[src/rtl/p2p_upper_arb_pkg.sv]
// -----------------------------------------------------------------------------
// p2p_upper_arb_pkg
//   Shared definitions for the P2P forward-up arbiter:
//   - default head/data widths of the p2p_upper_* channel
//   - bit positions of the src_dev / dst_dev fields inside the head
//   - arbiter FSM state encodings
// -----------------------------------------------------------------------------
package p2p_upper_arb_pkg;

  localparam int P2P_UHEAD_W = 64;
  localparam int P2P_DATA_W  = 64;

  // Head layout: |63:48 rsvd|47:40 dst|39:32 src|31:16 rsvd|15:0 len|
  localparam int P2P_SRC_DEV_MSB = 39;
  localparam int P2P_SRC_DEV_LSB = 32;
  localparam int P2P_DST_DEV_MSB = 47;
  localparam int P2P_DST_DEV_LSB = 40;
  localparam int P2P_DEV_W       = P2P_SRC_DEV_MSB - P2P_SRC_DEV_LSB + 1;

  typedef enum logic {
    P2P_ARB_IDLE = 1'b0,  // between packets, free to pick a new channel
    P2P_ARB_LOCK = 1'b1   // mid-packet, grant frozen on one channel
  } p2p_arb_state_e;

endpackage

[src/rtl/p2p_rr_pick.sv]
// -----------------------------------------------------------------------------
// p2p_rr_pick
//   Combinational round-robin pick: first requesting channel at or after ptr,
//   wrapping from N-1 back to 0.
// Ports:
//   req      in   N      request vector
//   ptr      in   IDX_W  highest-priority channel index
//   gnt_oh   out  N      one-hot pick (all zero when nothing requests)
//   gnt_idx  out  IDX_W  binary index of the pick (0 when nothing requests)
//   any      out  1      at least one request present
// -----------------------------------------------------------------------------
module p2p_rr_pick #(
  parameter int N     = 4,
  parameter int IDX_W = 2
) (
  input  logic [N-1:0]     req,
  input  logic [IDX_W-1:0] ptr,
  output logic [N-1:0]     gnt_oh,
  output logic [IDX_W-1:0] gnt_idx,
  output logic             any
);

  logic [IDX_W-1:0] idx;

  // NOTE: every output of a combinational block gets a default before any
  // conditional assignment, otherwise the unassigned paths infer latches.
  always_comb begin
    gnt_oh  = '0;
    gnt_idx = '0;
    any     = 1'b0;
    idx     = '0;
    for (int off = 0; off < N; off++) begin
      idx = IDX_W'((int'(ptr) + off) % N);
      if (!any && req[idx]) begin
        any          = 1'b1;
        gnt_oh[idx]  = 1'b1;
        gnt_idx      = idx;
      end
    end
  end

endmodule

[src/rtl/p2p_upper_arb.sv]
// -----------------------------------------------------------------------------
// p2p_upper_arb
//   Packet-atomic round-robin arbiter merging CHNL_NUM device-side streams into
//   the single p2p_upper_* channel feeding the P2P initiator. Once a channel's
//   first beat is accepted the grant is held until its last beat, regardless of
//   gaps in that channel's valid. Optionally stamps the granted index into the
//   head src_dev field. One registered output stage, full throughput.
// Optional feature:
//   P2P_UP_ARB_STAT_EN  per-channel 32-bit packet counters (stat_clr /
//                       stat_pkt_cnt ports exist only when defined)
// Ports:
//   clk, rst_n        clock, async active-low reset
//   s_upper_valid     in   CHNL_NUM          per-channel beat valid
//   s_upper_last      in   CHNL_NUM          per-channel last beat
//   s_upper_head      in   CHNL_NUM*UHEAD_W  per-channel head (first beat only)
//   s_upper_data      in   CHNL_NUM*DATA_W   per-channel data
//   s_upper_ready     out  CHNL_NUM          per-channel ready
//   p2p_upper_valid   out  1                 merged beat valid
//   p2p_upper_last    out  1                 merged last
//   p2p_upper_head    out  UHEAD_W           merged head
//   p2p_upper_data    out  DATA_W            merged data
//   p2p_upper_ready   in   1                 backpressure from P2P
//   stat_clr          in   1                 clear all packet counters
//   stat_pkt_cnt      out  CHNL_NUM*32       per-channel packet counts
// -----------------------------------------------------------------------------
module p2p_upper_arb
  import p2p_upper_arb_pkg::*;
#(
  parameter int CHNL_NUM     = 4,
  parameter int CHNL_NUM_LOG = 2,
  parameter int UHEAD_W      = P2P_UHEAD_W,
  parameter int DATA_W       = P2P_DATA_W,
  parameter int STAMP_SRC    = 1
) (
  input  logic                         clk,
  input  logic                         rst_n,
  input  logic [CHNL_NUM-1:0]          s_upper_valid,
  input  logic [CHNL_NUM-1:0]          s_upper_last,
  input  logic [CHNL_NUM*UHEAD_W-1:0]  s_upper_head,
  input  logic [CHNL_NUM*DATA_W-1:0]   s_upper_data,
  output logic [CHNL_NUM-1:0]          s_upper_ready,
  output logic                         p2p_upper_valid,
  output logic                         p2p_upper_last,
  output logic [UHEAD_W-1:0]           p2p_upper_head,
  output logic [DATA_W-1:0]            p2p_upper_data,
  input  logic                         p2p_upper_ready
`ifdef P2P_UP_ARB_STAT_EN
  ,
  input  logic                         stat_clr,
  output logic [CHNL_NUM*32-1:0]       stat_pkt_cnt
`endif
);

  p2p_arb_state_e          state_q, state_d;
  logic [CHNL_NUM_LOG-1:0] ptr_q;
  logic [CHNL_NUM_LOG-1:0] grant_q;
  logic [CHNL_NUM_LOG-1:0] sel;
  logic                    run_q;

  logic [CHNL_NUM-1:0]     pick_oh;
  logic [CHNL_NUM_LOG-1:0] pick_idx;
  logic                    pick_any;

  logic                    out_acc;
  logic [CHNL_NUM-1:0]     hs_vec;
  logic                    in_hs;
  logic                    sel_last;
  logic                    first_beat;
  logic [UHEAD_W-1:0]      head_in;
  logic [DATA_W-1:0]       data_in;

  // Output register can take a beat when empty or draining this cycle.
  assign out_acc    = !p2p_upper_valid || p2p_upper_ready;
  assign first_beat = (state_q == P2P_ARB_IDLE);

  p2p_rr_pick #(
    .N     (CHNL_NUM),
    .IDX_W (CHNL_NUM_LOG)
  ) u_pick (
    .req     (s_upper_valid),
    .ptr     (ptr_q),
    .gnt_oh  (pick_oh),
    .gnt_idx (pick_idx),
    .any     (pick_any)
  );

  // Ready generation. run_q keeps all readies low while reset is held and for
  // the first edge after release, so no beat is taken into a resetting stage.
  always_comb begin
    s_upper_ready = '0;
    sel           = grant_q;
    case (state_q)
      P2P_ARB_IDLE: begin
        sel = pick_idx;
        if (run_q && pick_any && out_acc) s_upper_ready = pick_oh;
      end
      P2P_ARB_LOCK: begin
        // Frozen on the granted channel even while it has no valid.
        s_upper_ready[grant_q] = out_acc;
      end
    endcase
  end

  assign hs_vec   = s_upper_valid & s_upper_ready;
  assign in_hs    = |hs_vec;
  assign sel_last = s_upper_last[sel];
  assign data_in  = s_upper_data[int'(sel)*DATA_W +: DATA_W];

  always_comb begin
    head_in = s_upper_head[int'(sel)*UHEAD_W +: UHEAD_W];
    if (STAMP_SRC != 0)
      head_in[P2P_SRC_DEV_MSB:P2P_SRC_DEV_LSB] = P2P_DEV_W'(sel);
  end

  always_comb begin
    state_d = state_q;
    if (in_hs) begin
      case (state_q)
        P2P_ARB_IDLE: if (!sel_last) state_d = P2P_ARB_LOCK;
        P2P_ARB_LOCK: if (sel_last)  state_d = P2P_ARB_IDLE;
      endcase
    end
  end

  // NOTE: clocked state uses non-blocking assignments so every register sees
  // the pre-edge values of the others, independent of statement order.
  always_ff @(posedge clk or negedge rst_n) begin
    if (!rst_n) begin
      state_q <= P2P_ARB_IDLE;
      ptr_q   <= '0;
      grant_q <= '0;
      run_q   <= 1'b0;
    end else begin
      state_q <= state_d;
      run_q   <= 1'b1;
      if (in_hs && first_beat) begin
        grant_q <= pick_idx;
        ptr_q   <= (pick_idx == CHNL_NUM_LOG'(CHNL_NUM - 1)) ? '0
                                                             : pick_idx + 1'b1;
      end
    end
  end

  // Output stage: head captured on the first beat only and held for the rest
  // of the packet; whole beat held while stalled.
  always_ff @(posedge clk or negedge rst_n) begin
    if (!rst_n) begin
      p2p_upper_valid <= 1'b0;
      p2p_upper_last  <= 1'b0;
      p2p_upper_head  <= '0;
      p2p_upper_data  <= '0;
    end else if (in_hs) begin
      p2p_upper_valid <= 1'b1;
      p2p_upper_last  <= sel_last;
      p2p_upper_data  <= data_in;
      if (first_beat) p2p_upper_head <= head_in;
    end else if (p2p_upper_ready) begin
      p2p_upper_valid <= 1'b0;
    end
  end

`ifdef P2P_UP_ARB_STAT_EN
  logic [31:0] cnt_q [CHNL_NUM];

  // NOTE: the counter array is a bank of flops (not a RAM), so it is cleared
  // by reset like any other state register.
  always_ff @(posedge clk or negedge rst_n) begin
    if (!rst_n) begin
      for (int i = 0; i < CHNL_NUM; i++) cnt_q[i] <= '0;
    end else if (stat_clr) begin
      for (int i = 0; i < CHNL_NUM; i++) cnt_q[i] <= '0;
    end else begin
      for (int i = 0; i < CHNL_NUM; i++)
        if (hs_vec[i] && s_upper_last[i]) cnt_q[i] <= cnt_q[i] + 32'd1;
    end
  end

  for (genvar g = 0; g < CHNL_NUM; g++) begin : g_stat
    assign stat_pkt_cnt[g*32 +: 32] = cnt_q[g];
  end
`else
  // Statistics disabled: arbitration is unaffected.
`endif

endmodule
[config.mk]
export PLATFORM = ihp-sg13g2
export DESIGN_NAME = p2p_upper_arb
export DESIGN_NICKNAME = d
export VERILOG_FILES = /design/src/rtl/p2p_upper_arb_pkg.sv /design/src/rtl/p2p_rr_pick.sv /design/src/rtl/p2p_upper_arb.sv
export SDC_FILE = /design/constraint.sdc
export NUM_CORES = 1
export LEC_CHECK = 0
export ABC_AREA = 0
export ABC_CLOCK_PERIOD_IN_PS = 5940
export BUFFER_PORTS_ARGS = -buffer_cell sg13g2_buf_2
export CAP_MARGIN = 5
export CORE_MARGIN = 22
export CORE_UTILIZATION = 40
export DETAILED_ROUTE_END_ITERATION = 8
export PLACE_DENSITY_LB_ADDON = 0.08
export SYNTH_ARGS = -nofsm -noshare
export SYNTH_HDL_FRONTEND = slang
export SYNTH_HIERARCHICAL = 1
export SYNTH_SLANG_ARGS = --single-unit
[constraint.sdc]
create_clock -name clk -period 5.94 [get_ports clk]
set_input_delay 1.782 -clock clk [delete_from_list [all_inputs] [get_ports clk]]
set_output_delay 1.782 -clock clk [all_outputs]
set_load 0.1 [all_outputs]
==> flow_metrics.env, run 1 <==
export IMPL_p_clk_frac=0.149
export IMPL_critPathRequiredTime_ns=4.16
export IMPL_die_h_um=235
export IMPL_gp_congestion=0.671
export IMPL_relSlewSlack=0.838
export IMPL_status="complete, but fails checks"
export IMPL_synth_comb_area_leader="multiplexers"
export IMPL_synthTopCellsByArea="dfrbpq_1 44%, mux4_1 32%, mux2_1 16%, buf_8 2.4%, buf_4 0.99%"
export IMPL_min_delay_path_class="reg2reg"
export IMPL_synthSimpleGateAreaFrac=0.0162
export IMPL_synth_cell_types=28
export IMPL_antenna_found_initial=0
export IMPL_holdWs_ns=0.312
export IMPL_clock_latency_ns=0.37
export IMPL_clk_pin_slew_worst_paths_ns=0.02
export IMPL_cts_root_buf="buf_8"
export IMPL_violations="fanout limit"
export IMPL_synth_ff_type="dfrbpq_1"
export IMPL_power_density_mw_per_mm2=346
export IMPL_yosysTopAreaCell="dfrbpq_1"
export IMPL_core_area_mm2=0.0360
export IMPL_wl_um=50800
export IMPL_tightest_slew_ns=0.406
export IMPL_final_common_cell="buf_2"
export IMPL_rsz0062_at_grt="false"
export IMPL_cts_buffer_depth=3
export IMPL_yosysSeqAreaShare=0.436
export IMPL_p_switching_uw=3020
export IMPL_post_cts_repair_setup_buffers=0
export IMPL_syn2layout_area_growth_pct=48.4
export IMPL_leakagePower_uw=1.08
export IMPL_start_kind="primary input"
export IMPL_yosysWarnings=4
export IMPL_finalCriticalPeriod_ns=4.56
export IMPL_arrival_ns=2.78
export IMPL_io_pins=657
export IMPL_grt_pass1_wl_um=68900
export IMPL_finalHoldViolations=0
export IMPL_avgViaCountPerCell=5.82
export IMPL_drt_pass1_iterations=4
export IMPL_p_sw_frac=0.402
export IMPL_hold_buffers=0
export IMPL_metal2_length_um=26000
export IMPL_routedWlPerCell_um=42.5
export IMPL_initial_core_util=0.405
export IMPL_dr_wl_metal4_um=657
export IMPL_finClkSkew_ns=0.00758
export IMPL_die_area_mm2=0.0552
export IMPL_grt_overflow_total=0
export IMPL_drv_cap=0
export IMPL_seq_power_share=0.264
export IMPL_die_w_um=235
export IMPL_drc_errors=0
export IMPL_dp_hpwl_um=44600
export IMPL_tapCellCount=0
export IMPL_fin_tns_setup_ns=0
export IMPL_synth_area_mm2=0.0146
export IMPL_synth_mux_area_frac=0.478
export IMPL_synth_xor_area_frac=0.000995
export IMPL_first_iter_violations=342
export IMPL_track_usage=0.116
export IMPL_postSynthCellCount=491
export IMPL_rows=50
export IMPL_h_tree_depth=5
export IMPL_end_kind="primary output"
export IMPL_internal_power_uw=4490
export IMPL_pwr_share_comb=0.587
export IMPL_avgSynthCellArea_um2=29.7
export IMPL_drv_fanout=1
export IMPL_synth_compound_area_share=0.0173
export IMPL_final_cell_mix="624 x buf_2, 130 x mux2_1, 130 x dfrbpq_1"
export IMPL_cts_resized=0
export IMPL_crit_fanout=7
export IMPL_cts_made_buffers=49
export IMPL_portBuffers=618
export IMPL_finalMaxSlewViolations=0
export IMPL_grt_pass1_vias=8065
export IMPL_worstSetupPathType="in2out"
export IMPL_grt_max_degree=17
export IMPL_num_vias=6956
export IMPL_vdd_drop_max_v=0.00454
export IMPL_wl_metal3_um=24200
export IMPL_setup_viol=0
export IMPL_nets=1719
export IMPL_post_route_cells_drive_above_1_share=0.566
export IMPL_synth_top_area_frac=0.436
export IMPL_cts_tree="built"
export IMPL_timing_final_crit_share=0.768
export IMPL_diodes=0
export IMPL_synth_seq_cells=130
export IMPL_cts_sinks=130
export IMPL_timing_fmax_mhz=219
export IMPL_ant_nets=0
## path summary, 6_finish.rpt
path,from,end,slack (ns),cells past startpoint
setup reg to reg,ptr_q[1],p2p_upper_head[10],3.33,12
max in group asynchronous,rst_n,p2p_upper_data[4],3.39,5
setup / recovery,s_upper_valid[0],s_upper_ready[1],1.38,8
min in group asynchronous,rst_n,grant_q[1],1.81,2
hold reg to reg,p2p_upper_head[17],p2p_upper_head[17],0.31,1
hold / removal,p2p_upper_head[17],p2p_upper_head[17],0.31,1
## critical path: stages
cell      delay [ns]
buf_2           0.09
inv_1           0.08
nand2_1         0.07
a221oi_1        0.15
nand3_1         0.11
o21ai_1         0.14
nor2b_1         0.13
buf_2           0.23
## routing by layer
metal,up-vias,track usage,share of wire
Metal2,3255,0.270,0.51
Metal1,3631,-,-
Metal4,0,0.00160,0.013
Metal5,-,0,0
Metal3,70,0.201,0.48
## final cells by class
cell class | count | area, µm²
inverter | 7 | 39.9
clock inverter | 2 | 10.9
timing repair buffer | 700 | 6220
clock buffer | 49 | 1500
sequential | 130 | 6370
fill | 1837 | 14400
multi-input combinational | 301 | 7470
tie | 7 | 50.8
## flip-flops by register name, indices dropped and copies added, names as in the netlist
| signal | count |
|---|---|
| ptr_q | 2 |
| p2p_upper_valid | 1 |
| grant_q | 2 |
| run_q | 1 |
| p2p_upper_last | 1 |
| p2p_upper_data | 64 |
| p2p_upper_head | 58 |
| state_q | 1 |
## cells by family after synthesis
| logic type | after synthesis |
|---|---|
| mux | 251 |
| flops | 130 |
| buf+inv | 58 |
| simple gates | 25 |
| compound gates | 24 |
| other cells | 2 |
| xor+xnor | 1 |
## power groups by stage
stage | Combinational, µW | Sequential (µW) | Clock [µW]
global route | 4590 | 2030 | 1170
global placement | 4430 | 1980 | 0
detailed placement | 4430 | 1990 | 0
floorplan | 2220 | 3390 | 0
CTS | 4430 | 1990 | 1130
finish | 4400 | 1980 | 1120
## stage by stage
| step | cells | worst slack (ns) | power (µW) | area [µm²] | util |
|---|---|---|---|---|---|
| 2_1_floorplan | 496 | 1.24 | 5610 | 14600 | - |
| 3_3_place_gp | 1145 | 1.38 | 6410 | 20200 | 0.559 |
| 3_5_place_dp | 1145 | 1.39 | 6420 | 20200 | 0.559 |
| 4_1_cts | 1196 | 1.39 | 7550 | 21700 | 0.602 |
| 5_1_grt | 1196 | 1.29 | 7790 | 21700 | 0.602 |
| 6_report | 1196 | 1.38 | 7510 | 21700 | 0.602 |
## cells in the mapped netlist, types with 6 or more instances
master / instances
dfrbpq_1: 130
mux2_1: 130
mux4_1: 121
buf_1: 19
buf_8: 15
buf_4: 10
a21oi_1: 8
buf_2: 7
nor2b_1: 7
o21ai_1: 7
inv_1: 6
No activity file was read; power rests on OpenSTA's default activity.
==> run 2: changes to the inputs <==
Settings changed: ABC_CLOCK_PERIOD_IN_PS 5940 to 4400.
Clock period 5.94 ns to 4.4 ns, I/O delays scaled along.
==> run 2 against run 1 <==
Effect of this change: highest routed layer unchanged; combinational power grew 37%; critical endpoint unchanged; the flow still finishes with violations (fanout limit); power grew 36%; clock-buffer cell count is the same.
==> flow_metrics.env, run 2 (synthesized netlist as in run 1, its figures left out) <==
export IMPL_seq_power_share=0.262
export IMPL_tightest_slew_ns=0.596
export IMPL_holdWs_ns=0.314
export IMPL_relSlewSlack=0.762
export IMPL_rrSetupSlack_ns=1.86
export IMPL_ant_nets=0
export IMPL_drv_fanout=1
export IMPL_finalMaxSlewViolations=0
export IMPL_final_cell_mix="629 x buf_2, 130 x mux2_1, 130 x dfrbpq_1"
export IMPL_cts_buffer_depth=3
export IMPL_cpMaxStageDelayCell="buf_2"
export IMPL_end_kind="primary output"
export IMPL_reg2reg_to="p2p_upper_data[43]"
export IMPL_critPathRequiredTime_ns=3.08
export IMPL_finClkSkew_ns=0.00531
export IMPL_p_sw_frac=0.401
export IMPL_finalHoldViolations=0
export IMPL_cts_tree="built"
export IMPL_path_cells="buf_2, inv_1, nand2_1, a221oi_1, nand3_1, o21ai_1, nor2b_1, buf_2"
export IMPL_final_common_cell="buf_2"
export IMPL_min_delay_path_class="reg2reg"
export IMPL_min_to="p2p_upper_head[26]"
export IMPL_timing_final_crit_share=0.835
export IMPL_syn2layout_area_growth_pct=49.4
export IMPL_post_cts_repair_setup_buffers=0
export IMPL_cts_resized=0
export IMPL_core_area_mm2=0.0360
export IMPL_internal_power_uw=6110
export IMPL_timing_fmax_mhz=272
export IMPL_die_w_um=235
export IMPL_tapCellCount=0
export IMPL_cts_sinks=130
export IMPL_hold_buffers=0
export IMPL_grt_max_degree=17
export IMPL_cts_made_buffers=49
export IMPL_fin_tns_setup_ns=0
export IMPL_portBuffers=618
export IMPL_initial_core_util=0.405
export IMPL_die_h_um=235
export IMPL_pwr_share_comb=0.591
export IMPL_timing_rr_start="ptr_q[0]"
export IMPL_num_vias=7022
export IMPL_finalCriticalPeriod_ns=3.67
export IMPL_largest_registers="p2p_upper_data x64, p2p_upper_head x58"
export IMPL_power_density_mw_per_mm2=469
export IMPL_top_register="p2p_upper_data"
export IMPL_track_usage=0.117
export IMPL_largest_register_ffs=64
export IMPL_wl_um=51000
export IMPL_hold_path_depth=1
export IMPL_worst_r2r_path_depth=10
export IMPL_clk_pin_slew_worst_paths_ns=0.02
export IMPL_leakagePower_uw=1.08
export IMPL_vdd_drop_max_v=0.00617
export IMPL_nets=1725
export IMPL_die_area_mm2=0.0552
export IMPL_io_pins=657
export IMPL_crit_fanout=7
export IMPL_cts_root_buf="buf_8"
export IMPL_violations="fanout limit"
export IMPL_p_clk_frac=0.147
export IMPL_post_route_cells_drive_above_1_share=0.573
export IMPL_drt_pass1_iterations=4
export IMPL_grt_pass1_vias=8070
export IMPL_gp_congestion=0.663
export IMPL_setup_viol=0
export IMPL_grt_pass1_wl_um=69200
export IMPL_diodes=0
export IMPL_hold_start="p2p_upper_head[26]"
export IMPL_critical_path_max_stage_delay_ns=0.23
export IMPL_status="complete, but fails checks"
export IMPL_routedWlPerCell_um=42.4
export IMPL_drv_cap=0
export IMPL_rsz0062_at_grt="false"
export IMPL_avgViaCountPerCell=5.84
export IMPL_rows=50
export IMPL_first_iter_violations=368
export IMPL_clock_latency_ns=0.37
export IMPL_dp_hpwl_um=44700
export IMPL_antenna_found_initial=0
export IMPL_crit_top_cell="buf_2"
export IMPL_h_tree_depth=5
export IMPL_worstSetupPathType="in2out"
export IMPL_arrival_ns=2.35
export IMPL_p_switching_uw=4100
export IMPL_drc_errors=0
export IMPL_start_kind="primary input"
export IMPL_grt_overflow_total=0
run 2: cell count changes in the layout (fill, tap and decap cells not counted):
cell   change
buf_4      +3
buf_8      +4
buf_1      -6
buf_2      +5
run 2: metrics by stage:
step / cells / total power [µW] / worst slack (ns) / util / area [µm²]
floorplan: 496 / 7570 / 0.620 / - / 14600
global placement: 1151 / 8730 / 0.753 / 0.563 / 20300
detailed placement: 1151 / 8740 / 0.746 / 0.563 / 20300
CTS: 1202 / 10300 / 0.742 / 0.605 / 21800
global route: 1202 / 10600 / 0.629 / 0.605 / 21800
finish: 1202 / 10200 / 0.726 / 0.605 / 21800
run 2: how the worst max path moves through the flow:
stage	startpoint	end	slack [ns]	cells past startpoint
after floorplan	s_upper_valid[1]	s_upper_ready[0]	0.62	6
after global placement	s_upper_valid[0]	s_upper_ready[1]	0.75	8
after detailed placement	s_upper_valid[0]	s_upper_ready[1]	0.75	8
after CTS	s_upper_valid[0]	s_upper_ready[1]	0.74	8
after global routing	s_upper_valid[0]	s_upper_ready[1]	0.63	8
final	s_upper_valid[0]	s_upper_ready[1]	0.73	8
run 2: layout make-up:
class / count / area (µm²)
Fill cell: 1805 / 14200
Multi-Input combinational cell: 301 / 7470
Sequential cell: 130 / 6370
Timing Repair Buffer: 706 / 6360
Clock buffer: 49 / 1500
Tie cell: 7 / 50.8
Inverter: 7 / 39.9
Clock inverter: 2 / 10.9
run 2: metal layers:
layer / GRT usage / wire [µm]
Metal3: 0.201 / 24300
Metal2: 0.276 / 26100
Metal4: 0 / 590
Metal5: 0 / 0
run 2: worst max-delay path, delay by kind of cell:
kind / cells / cell delay [ns]
buffers and inverters: 3 / 0.40
AND/OR/NAND/NOR: 3 / 0.32
AO/OA/AOI/OAI: 2 / 0.31
run 2: power groups by stage:
stage / logic [µW] / clock network, µW / registers, µW
CTS: 6060 / 1520 / 2690
floorplan: 2990 / 0 / 4580
global placement: 6050 / 0 / 2680
finish: 6040 / 1500 / 2680
detailed placement: 6060 / 0 / 2680
global route: 6280 / 1580 / 2730
==> run 3: changes to the inputs <==
Settings changed: ABC_CLOCK_PERIOD_IN_PS 4400 to 3650.
Clock period 4.4 ns to 3.65 ns, I/O delays scaled along.
==> run 3 against run 2 <==
Effect of this change: the run still ends with fanout limit unresolved; flip-flop and latch count unchanged; global-route usage down 0.21 points; cell area decreased by 0.13%; sequential share of layout area is essentially flat; register-to-register slack worse by 0.39 ns; cell count is essentially flat; highest routed layer unchanged.
==> flow_metrics.env, run 3 (synthesized netlist as in run 1, its figures left out) <==
export IMPL_status="complete, but fails checks"
export IMPL_violations="fanout limit"
export IMPL_grt_max_degree=17
export IMPL_syn2layout_area_growth_pct=49.2
export IMPL_track_usage=0.115
export IMPL_dp_hpwl_um=44200
export IMPL_end_kind="primary output"
export IMPL_portBuffers=618
export IMPL_rsz0062_at_grt="false"
export IMPL_start_kind="primary input"
export IMPL_grt_metal4_usage=0.00104
export IMPL_grt_pass1_wl_um=68600
export IMPL_cts_root_buf="buf_8"
export IMPL_post_cts_repair_setup_buffers=0
export IMPL_cts_resized=0
export IMPL_largest_registers="p2p_upper_data x64, p2p_upper_head x58"
export IMPL_finalCriticalPeriod_ns=3.20
export IMPL_hold_buffers=0
export IMPL_timing_final_crit_share=0.878
export IMPL_routedWlPerCell_um=42.1
export IMPL_fin_tns_setup_ns=0
export IMPL_power_density_mw_per_mm2=564
export IMPL_clock_latency_ns=0.36
export IMPL_wl_metal3_um=23900
export IMPL_finalHoldViolations=0
export IMPL_setup_slack_ns=0.446
export IMPL_cp_num_buf_inv=2
export IMPL_ant_nets=0
export IMPL_top_usage_layer="Metal2"
export IMPL_p_total_uw=12300
export IMPL_dp_slack_ns=0.466
export IMPL_grt_util_metal3=0.200
export IMPL_io_pins=657
export IMPL_grt_overflow_total=0
export IMPL_drt_pass1_iterations=4
export IMPL_final_cell_mix="636 x buf_2, 130 x mux2_1, 130 x dfrbpq_1"
export IMPL_tightest_slew_ns=0.337
export IMPL_tapCellCount=0
export IMPL_drc_errors=0
export IMPL_stdcell_count=1203
export IMPL_leakagePower_uw=1.08
export IMPL_core_area_mm2=0.0360
export IMPL_metal2_length_um=26200
export IMPL_avgViaCountPerCell=5.80
export IMPL_min_delay_path_class="reg2reg"
export IMPL_crit_fanout=7
export IMPL_gp_congestion=0.659
export IMPL_die_h_um=235
export IMPL_cpMaxStageDelayCell="buf_2"
export IMPL_drv_cap=0
export IMPL_grt_pass1_vias=8117
export IMPL_final_common_cell="buf_2"
export IMPL_num_vias=6975
export IMPL_cts_buffer_depth=3
export IMPL_cts_sinks=130
export IMPL_largest_register_ffs=64
export IMPL_vdd_drop_max_v=0.00839
export IMPL_setup_viol=0
export IMPL_cts_tree="built"
export IMPL_wl_um=50600
export IMPL_finalMaxSlewViolations=0
export IMPL_rrSetupSlack_ns=1.47
export IMPL_first_iter_violations=311
export IMPL_diodes=0
export IMPL_cts_made_buffers=49
export IMPL_clk_pin_slew_worst_paths_ns=0.02
export IMPL_h_tree_depth=5
export IMPL_top_register="p2p_upper_data"
export IMPL_nets=1726
export IMPL_rows=50
export IMPL_antenna_found_initial=0
export IMPL_timing_fmax_mhz=312
export IMPL_critical_path_max_stage_delay_ns=0.26
export IMPL_placedCellCount=1152
export IMPL_dr_wl_metal4_um=520
export IMPL_die_w_um=235
export IMPL_crit_family="compound AO/OA/AOI/OAI gates"
export IMPL_arrival_ns=2.11
export IMPL_die_area_mm2=0.0552
export IMPL_path_cells="buf_2, a21oi_1, o21ai_1, a21oi_1, nand3_1, o21ai_1, nor2b_1, buf_2"
export IMPL_drv_fanout=1
export IMPL_initial_core_util=0.405
export IMPL_finClkSkew_ns=0.00788
export IMPL_critPathRequiredTime_ns=2.55
export IMPL_post_route_cells_drive_above_1_share=0.575
export IMPL_relSlewSlack=0.866
export IMPL_use_metal2=0.268
export IMPL_worstSetupPathType="in2out"
## run 3: where the power goes
part | internal, µW | total, µW | switching [µW]
logic | 3080 | 7240 | 4160
clock network | 1300 | 1820 | 521
registers | 2980 | 3220 | 243
total | 7360 | 12300 | 4920
## run 3: metrics by stage
step	util	area (µm²)	hold WS [ns]
final	0.605	21800	0.313
after global routing	0.605	21800	0.322
after CTS	0.605	21800	0.316
after detailed placement	0.563	20300	0.309
after global placement	0.563	20300	0.308
after floorplan	-	14600	0.319
## run 3: layout make-up
cell class | count | area, µm²
multi-input combinational | 301 | 7470
tie | 7 | 50.8
clock inverter | 2 | 10.9
timing repair buffer | 707 | 6330
sequential | 130 | 6370
clock buffer | 49 | 1500
fill | 1816 | 14200
inverter | 7 | 39.9
## run 3: worst reg2reg max path, stage by stage, from the launching register on
cell      delay (ns)
dfrbpq_1        0.19
buf_1           0.15
nand2_1         0.09
a21oi_1         0.09
nor2b_1         0.11
nand3_1         0.09
o21ai_1         0.14
a22oi_1         0.15
a21oi_1         0.32
buf_1           0.26
buf_1           0.27
mux2_1          0.22
## run 3: path summary, 6_finish.rpt
check,cells past startpoint,end,start
worst max register to register,11,p2p_upper_head[33],ptr_q[0]
min in group asynchronous,1,p2p_upper_head[30],rst_n
worst min-delay path,1,p2p_upper_head[2],p2p_upper_head[2]
max in group asynchronous,4,p2p_upper_head[53],rst_n
worst min register to register,1,p2p_upper_head[2],p2p_upper_head[2]
worst max-delay path,8,s_upper_ready[2],s_upper_valid[0]
## run 3: metal layers
layer / vias up / part of all wire
Metal1: 3644 / -
Metal4: 0 / 0.010
Metal3: 68 / 0.47
Metal2: 3263 / 0.52
Metal5: - / 0
